**src/rtl/mem_pkg.sv**
```systemverilog
// +--------------------------------------------------------------------+
// | mem_pkg : shared types and constants for the pipeline memory stage |
// | rev 1.0                                                            |
// +--------------------------------------------------------------------+
`default_nettype none

package mem_pkg;

  typedef enum logic [1:0] {
    IDLE   = 2'd0,
    ACCESS = 2'd1,
    DONE   = 2'd2
  } state_t;

  localparam logic [2:0] F3_B  = 3'b000;
  localparam logic [2:0] F3_H  = 3'b001;
  localparam logic [2:0] F3_W  = 3'b010;
  localparam logic [2:0] F3_BU = 3'b100;
  localparam logic [2:0] F3_HU = 3'b101;

  localparam logic [3:0] BE_NONE = 4'b0000;
  localparam logic [3:0] BE_B0   = 4'b0001;
  localparam logic [3:0] BE_H_LO = 4'b0011;
  localparam logic [3:0] BE_H_HI = 4'b1100;
  localparam logic [3:0] BE_WORD = 4'b1111;

endpackage

`default_nettype wire

```
**src/rtl/mem_stage_lsu_align.sv**
```systemverilog
// +--------------------------------------------------------------------+
// | lsu_align : store lane steering, byte enables, load formatting and |
// | alignment / funct3 fault detection.  rev 1.0                       |
// +--------------------------------------------------------------------+
`default_nettype none

module lsu_align
  import mem_pkg::*;
#(
  parameter int WIDTH = 32
) (
  input  logic             is_store,
  input  logic [2:0]       funct3,
  input  logic [1:0]       addr_lo,
  input  logic [WIDTH-1:0] store_data,
  input  logic [WIDTH-1:0] load_word,
  output logic [WIDTH-1:0] wdata,
  output logic [3:0]       be,
  output logic [WIDTH-1:0] load_data,
  output logic             fault
);

  logic [WIDTH-1:0] w_byte_shift;
  logic [WIDTH-1:0] w_half_shift;
  logic [7:0]       w_byte;
  logic [15:0]      w_half;

  assign w_byte_shift = load_word >> {addr_lo, 3'b000};
  assign w_half_shift = load_word >> {addr_lo[1], 4'b0000};
  assign w_byte       = w_byte_shift[7:0];
  assign w_half       = w_half_shift[15:0];

  always_comb begin
    wdata     = store_data;
    be        = BE_WORD;
    load_data = '0;
    fault     = 1'b0;
    if (is_store) begin
      // Stores only have B/H/W; any funct3 with bit 2 set is illegal.
      case (funct3)
        F3_B: begin
          be    = BE_B0 << addr_lo;
          wdata = {(WIDTH/8){store_data[7:0]}};
        end
        F3_H: begin
          be    = addr_lo[1] ? BE_H_HI : BE_H_LO;
          wdata = {(WIDTH/16){store_data[15:0]}};
          fault = addr_lo[0];
        end
        F3_W: begin
          be    = BE_WORD;
          fault = |addr_lo;
        end
        default: begin
          be    = BE_NONE;
          fault = 1'b1;
        end
      endcase
    end else begin
      case (funct3)
        F3_B:  load_data = {{(WIDTH-8){w_byte[7]}}, w_byte};
        F3_BU: load_data = {{(WIDTH-8){1'b0}}, w_byte};
        F3_H: begin
          load_data = {{(WIDTH-16){w_half[15]}}, w_half};
          fault     = addr_lo[0];
        end
        F3_HU: begin
          load_data = {{(WIDTH-16){1'b0}}, w_half};
          fault     = addr_lo[0];
        end
        F3_W: begin
          load_data = load_word;
          fault     = |addr_lo;
        end
        default: fault = 1'b1;
      endcase
    end
  end

endmodule

`default_nettype wire

```
**src/rtl/mem_stage.sv**
```systemverilog
// +--------------------------------------------------------------------+
// | mem_stage : pipeline MEM stage with req/ack data port, timeout and |
// | registered MEM/WB bundle.  rev 1.0                                 |
// +--------------------------------------------------------------------+
`default_nettype none

module mem_stage
  import mem_pkg::*;
#(
  parameter int WIDTH   = 32,
  parameter int TIMEOUT = 255
) (
  input  logic             clk,
  input  logic             reset,
  input  logic             MemRead_i,
  input  logic             MemWrite_i,
  input  logic             MemtoReg_i,
  input  logic             RegWrite_i,
  input  logic [WIDTH-1:0] ALU_Result_i,
  input  logic [WIDTH-1:0] WriteData_i,
  input  logic [WIDTH-1:0] instr_i,
  input  logic [WIDTH-1:0] PC_i,
  output logic             mem_req,
  output logic             mem_we,
  output logic [WIDTH-1:0] mem_addr,
  output logic [WIDTH-1:0] mem_wdata,
  output logic [3:0]       mem_be,
  input  logic [WIDTH-1:0] mem_rdata,
  input  logic             mem_ack,
  output logic             stall,
  output logic             MemtoReg_o,
  output logic             RegWrite_o,
  output logic [WIDTH-1:0] ReadData_o,
  output logic [WIDTH-1:0] ALU_Result_o,
  output logic [WIDTH-1:0] instr_o,
  output logic [WIDTH-1:0] PC_o,
  output logic             misalign_o,
  output logic             timeout_o
);

  localparam int CNT_W = $clog2(TIMEOUT + 1);

  state_t           state_q, state_d;
  logic [CNT_W-1:0] cnt_q, cnt_d;
  logic [CNT_W-1:0] cnt_inc;
  logic [WIDTH-1:0] rdata_q, rdata_d;
  logic             timed_out_q, timed_out_d;

  logic             memtoreg_q, memtoreg_d;
  logic             regwrite_q, regwrite_d;
  logic [WIDTH-1:0] read_data_q, read_data_d;
  logic [WIDTH-1:0] alu_result_q, alu_result_d;
  logic [WIDTH-1:0] instr_q, instr_d;
  logic [WIDTH-1:0] pc_q, pc_d;
  logic             misalign_q, misalign_d;
  logic             timeout_q, timeout_d;

  logic             req_c;
  logic             stall_c;
  logic             mem_op;
  logic             fault;
  logic [WIDTH-1:0] load_data;

  assign mem_op  = MemRead_i | MemWrite_i;
  assign cnt_inc = cnt_q + 1'b1;

  lsu_align #(
    .WIDTH(WIDTH)
  ) u_align (
    .is_store   (MemWrite_i),
    .funct3     (instr_i[14:12]),
    .addr_lo    (ALU_Result_i[1:0]),
    .store_data (WriteData_i),
    .load_word  (mem_rdata),
    .wdata      (mem_wdata),
    .be         (mem_be),
    .load_data  (load_data),
    .fault      (fault)
  );

  assign mem_we   = MemWrite_i;
  assign mem_addr = {ALU_Result_i[WIDTH-1:2], 2'b00};
  assign mem_req  = req_c & reset;
  assign stall    = stall_c & reset;

  always_comb begin
    state_d      = state_q;
    cnt_d        = cnt_q;
    rdata_d      = rdata_q;
    timed_out_d  = timed_out_q;
    req_c        = 1'b0;
    stall_c      = 1'b0;
    memtoreg_d   = MemtoReg_i;
    regwrite_d   = RegWrite_i;
    read_data_d  = '0;
    alu_result_d = ALU_Result_i;
    instr_d      = instr_i;
    pc_d         = PC_i;
    misalign_d   = 1'b0;
    timeout_d    = 1'b0;

    case (state_q)
      IDLE: begin
        cnt_d       = '0;
        rdata_d     = '0;
        timed_out_d = 1'b0;
        if (mem_op && !fault) begin
          req_c        = 1'b1;
          stall_c      = 1'b1;
          state_d      = ACCESS;
          memtoreg_d   = 1'b0;
          regwrite_d   = 1'b0;
          alu_result_d = '0;
          instr_d      = '0;
          pc_d         = '0;
        end else if (mem_op) begin
          regwrite_d = 1'b0;
          misalign_d = 1'b1;
        end
      end
      ACCESS: begin
        req_c        = 1'b1;
        stall_c      = 1'b1;
        memtoreg_d   = 1'b0;
        regwrite_d   = 1'b0;
        alu_result_d = '0;
        instr_d      = '0;
        pc_d         = '0;
        cnt_d        = cnt_inc;
        if (mem_ack) begin
          // A combined read+write request is a store, so no load data.
          rdata_d = MemWrite_i ? '0 : load_data;
          state_d = DONE;
        end else if (cnt_inc == CNT_W'(TIMEOUT)) begin
          timed_out_d = 1'b1;
          state_d     = DONE;
        end
      end
      DONE: begin
        read_data_d = rdata_q;
        regwrite_d  = RegWrite_i & ~timed_out_q;
        timeout_d   = timed_out_q;
        state_d     = IDLE;
      end
      default: state_d = IDLE;
    endcase
  end

  always_ff @(posedge clk) begin
    if (!reset) begin
      state_q      <= IDLE;
      cnt_q        <= '0;
      rdata_q      <= '0;
      timed_out_q  <= 1'b0;
      memtoreg_q   <= 1'b0;
      regwrite_q   <= 1'b0;
      read_data_q  <= '0;
      alu_result_q <= '0;
      instr_q      <= '0;
      pc_q         <= '0;
      misalign_q   <= 1'b0;
      timeout_q    <= 1'b0;
    end else begin
      state_q      <= state_d;
      cnt_q        <= cnt_d;
      rdata_q      <= rdata_d;
      timed_out_q  <= timed_out_d;
      memtoreg_q   <= memtoreg_d;
      regwrite_q   <= regwrite_d;
      read_data_q  <= read_data_d;
      alu_result_q <= alu_result_d;
      instr_q      <= instr_d;
      pc_q         <= pc_d;
      misalign_q   <= misalign_d;
      timeout_q    <= timeout_d;
    end
  end

  assign MemtoReg_o   = memtoreg_q;
  assign RegWrite_o   = regwrite_q;
  assign ReadData_o   = read_data_q;
  assign ALU_Result_o = alu_result_q;
  assign instr_o      = instr_q;
  assign PC_o         = pc_q;
  assign misalign_o   = misalign_q;
  assign timeout_o    = timeout_q;

endmodule

`default_nettype wire

```
**config.mk**
```make
export PLATFORM = asap7
export DESIGN_NAME = mem_stage
export DESIGN_NICKNAME = d
export VERILOG_FILES = /design/src/rtl/mem_pkg.sv /design/src/rtl/mem_stage_lsu_align.sv /design/src/rtl/mem_stage.sv
export SDC_FILE = /design/constraint.sdc
export NUM_CORES = 1
export LEC_CHECK = 0
export BUFFER_PORTS_ARGS = -buffer_cell BUFx2_ASAP7_75t_R
export CORE_ASPECT_RATIO = 1.5
export CORE_MARGIN = 0.75
export CORE_UTILIZATION = 53
export CORNER = BC
export CTS_CLUSTER_SIZE = 28
export DETAILED_ROUTE_END_ITERATION = 16
export PLACE_DENSITY = 0.87
export RECOVER_POWER = 50
export SLEW_MARGIN = 20
export SYNTH_ARGS = -nofsm -noshare
export SYNTH_HDL_FRONTEND = slang
export SYNTH_SLANG_ARGS = --single-unit
```
**constraint.sdc**
```tcl
# times in ps, capacitances in fF
create_clock -name clk -period 500 [get_ports clk]
set_input_delay 25 -clock clk [delete_from_list [all_inputs] [get_ports clk]]
set_output_delay 25 -clock clk [all_outputs]
set_load 10 [all_outputs]
```
==> flow_metrics.tcl <==
set metrics [dict create \
    worst_slack_ps 164 \
    rr_worst_depth 6 \
    hpwl_um 2010 \
    m2_length_um 1040 \
    syn_area_um2 105 \
    num_io_pins 370 \
    ys_warn_count 1 \
    post_drt_via_cell_ratio 6.52 \
    cp-endpoint "MemtoReg_o" \
    portBuffers 367 \
    required_ps 560 \
    clock-sinks 175 \
    first_global_vias 9547 \
    critPathCaptureType "register" \
    cp_slowest_cell "AO21x2" \
    core_area_um2 196 \
    num_vias 10500 \
    cpPeakStageDelay_ps 70 \
    fin_skew_ps 9.05 \
    nNetsFinal 1638 \
    wirelength_um 3850 \
    start_util_pct 53.8 \
    area_delta_synth_final_pct 51.8 \
    finalHoldViolations 0 \
    synth.ff_latch_count 175 \
    dieArea_um2 244 \
    wl_m4_um 581 \
    crit_path_cell_trace "INVx1 -> AND2x2 -> AO21x2 -> BUFx6f -> AND2x2 -> BUFx2" \
    rsz0062_at_grt "no" \
    wl_per_cell_um 2.39 \
    cellLeakagePower_nw 103 \
    path_clk_slew_ps 16 \
    grt_max_degree 53 \
    cellPowerDensity_nw_per_um2 9770 \
    slew_headroom_pct 43.5 \
    ant_nets 0 \
    crit_fanout 52 \
    grt_pass1_wl_um 5090 \
    wl_m3_um 2000 \
    synth_area_leaders "DFFHQNx1 48%, AND2x2 9.4%, INVx1 7.3%, AO21x1 6.1%, BUFx2 5.1%" \
    avgSynthCellArea_um2 0.126 \
    clk_latency_ps 68 \
    clock_path_buffers 2 \
    die_h_um 18.8 \
    overflow 0 \
    h-tree-depth 4 \
    status "completed" \
    seq_area_frac_synth_pct 48.4 \
    startpoint_type "register" \
    hold_class "in -> reg" \
    syn_inst 837 \
    cts_setup_buffers 0 \
    cts_tree "done" \
    irDropWorstVdd_mv 4.94 \
    place_ws_ps 200 \
    fmax_ghz 2.98 \
    r2r-start "state_q[1]" \
    dr.first_iter.drc_count 210 \
    die_w_um 13.0 \
    worstMarginPinSlew_ps 181 \
    timing.rr.end "MemtoReg_o" \
    final_cell_mix "700 x BUFx2, 175 x DFFHQNx1, 175 x INVx1, 114 x AND2x2, 73 x AO21x1" \
    drv_slew 0 \
    gp_congestion 0.580 \
    antennaDiodeCount 0 \
    clock-root-buffer "BUFx4" \
    finalCriticalPeriod_ps 336 \
    setup_viol 0 \
    worstSetupPathType "reg -> reg" \
    layout_commonest_cell "BUFx2" \
    numCtsBuffers 17 \
    arrival_ps 396 \
    crit_start "state_q[1]" \
    r2r_setup_slack_ps 164 \
    dr.pass1.iters 4 \
    drive_above_1_share_pct 61.5 \
    drc 0 \
    yosysTopAreaCell "DFFHQNx1" \
    final.period_utilization_pct 67.2 \
    yosys.area.top_type_share_pct 48.4 \
    cp_common_cell "AND2x2" \
    row_count 63 \
    drv_cap 0 \
    yosysUniqueCellTypes 27 \
    finalSetupTns_ps 0 \
    track_usage_pct 17.3 \
]
worst min path at each step:
stage / start / end / cells past startpoint
after global routing: MemWrite_i / misalign_o / 5
after global placement: rdata_q[14] / ReadData_o[14] / 1
after CTS: instr_i[9] / instr_o[9] / 2
final: mem_rdata[21] / rdata_q[21] / 4
after detailed placement: rdata_q[14] / ReadData_o[14] / 1
after floorplan: RegWrite_i / RegWrite_o / 1
final cells by class:
| cell class | count | area [um2] |
|---|---|---|
| repair buffers | 701 | 51.2 |
| flip-flops and latches | 175 | 51.0 |
| multi-input cells | 399 | 39.2 |
| fillers | 727 | 35.8 |
| inverters | 175 | 7.65 |
| clock buffers | 25 | 6.25 |
| well taps | 126 | 3.67 |
| clock inverters | 7 | 0.773 |
| tie cells | 2 | 0.0875 |
flip-flops by register name, indices dropped and copies added, names as in the netlist:
signal	cells
timeout_o	1
cnt_q	8
misalign_o	1
ALU_Result_o	32
rdata_q	32
PC_o	32
timed_out_q	1
state_q	2
ReadData_o	32
MemtoReg_o	1
RegWrite_o	1
instr_o	32
Yosys cell counts:
cell and instances:
BUFx6f 1, OR4x1 13, AOI211x1 4, AND2x4 31, AOI21x1 6, AO32x1 33
OR5x1 1, BUFx12f 4, TIELOx1 1, AND2x2 113, BUFx4f 1, AO21x1 73
AO21x2 2, NOR3x1 1, DFFHQNx1 175, AND4x1 5, OR3x1 12, NOR2x1 27
NAND2x1 6, AND3x1 38, OA21x2 16, OAI21x1 1, BUFx3 8, BUFx2 73
INVx1 175, OA211x2 14, OR2x2 3
routing by layer:
layer,track usage [%],up-vias
M7,0,-
M2,30.7,5288
M5,5.66,6
M1,-,3848
M6,0,0
M3,39.1,1133
M4,8.26,227
kinds of logic after synthesis:
| logic type | share of synthesized area, % |
|---|---|
| buffers and inverters | 14.2 |
| and+or+nand+nor | 22.8 |
| DFF | 48.4 |
| AOI/OAI and AO/OA | 14.5 |
| other | 0.0415 |
power by group:
part	switching (W)	internal, W
clock network	0.000232	0.000374
logic	0.000230	0.000156
registers	0.0000131	0.000556
total	0.000475	0.00109
stage by stage:
stage               power, W  hold slack, ps  cell area (um2)  cells  util [%]
floorplan           0.000825            25.1              105    838         -
global placement    0.000890            38.4              129   1245      65.7
detailed placement  0.000892            38.4              129   1245      65.7
CTS                  0.00152           -25.3              154   1535      78.9
global route         0.00158           0.573              160   1610      81.7
finish               0.00156            2.74              160   1610      81.7
critical path, delay by kind of cell (launching register included):
kind | cells | cell delay, ps
flops | 1 | 58
buf+inv | 3 | 99
compound gates | 1 | 70
simple gates | 2 | 79
what timing repair did:
item | CTS | global route
resized for setup | 0 | 0
endpoints found under the hold margin | 123 | 38
hold buffers | 258 | 75
Note: power is estimated with default switching activity, not from simulation.
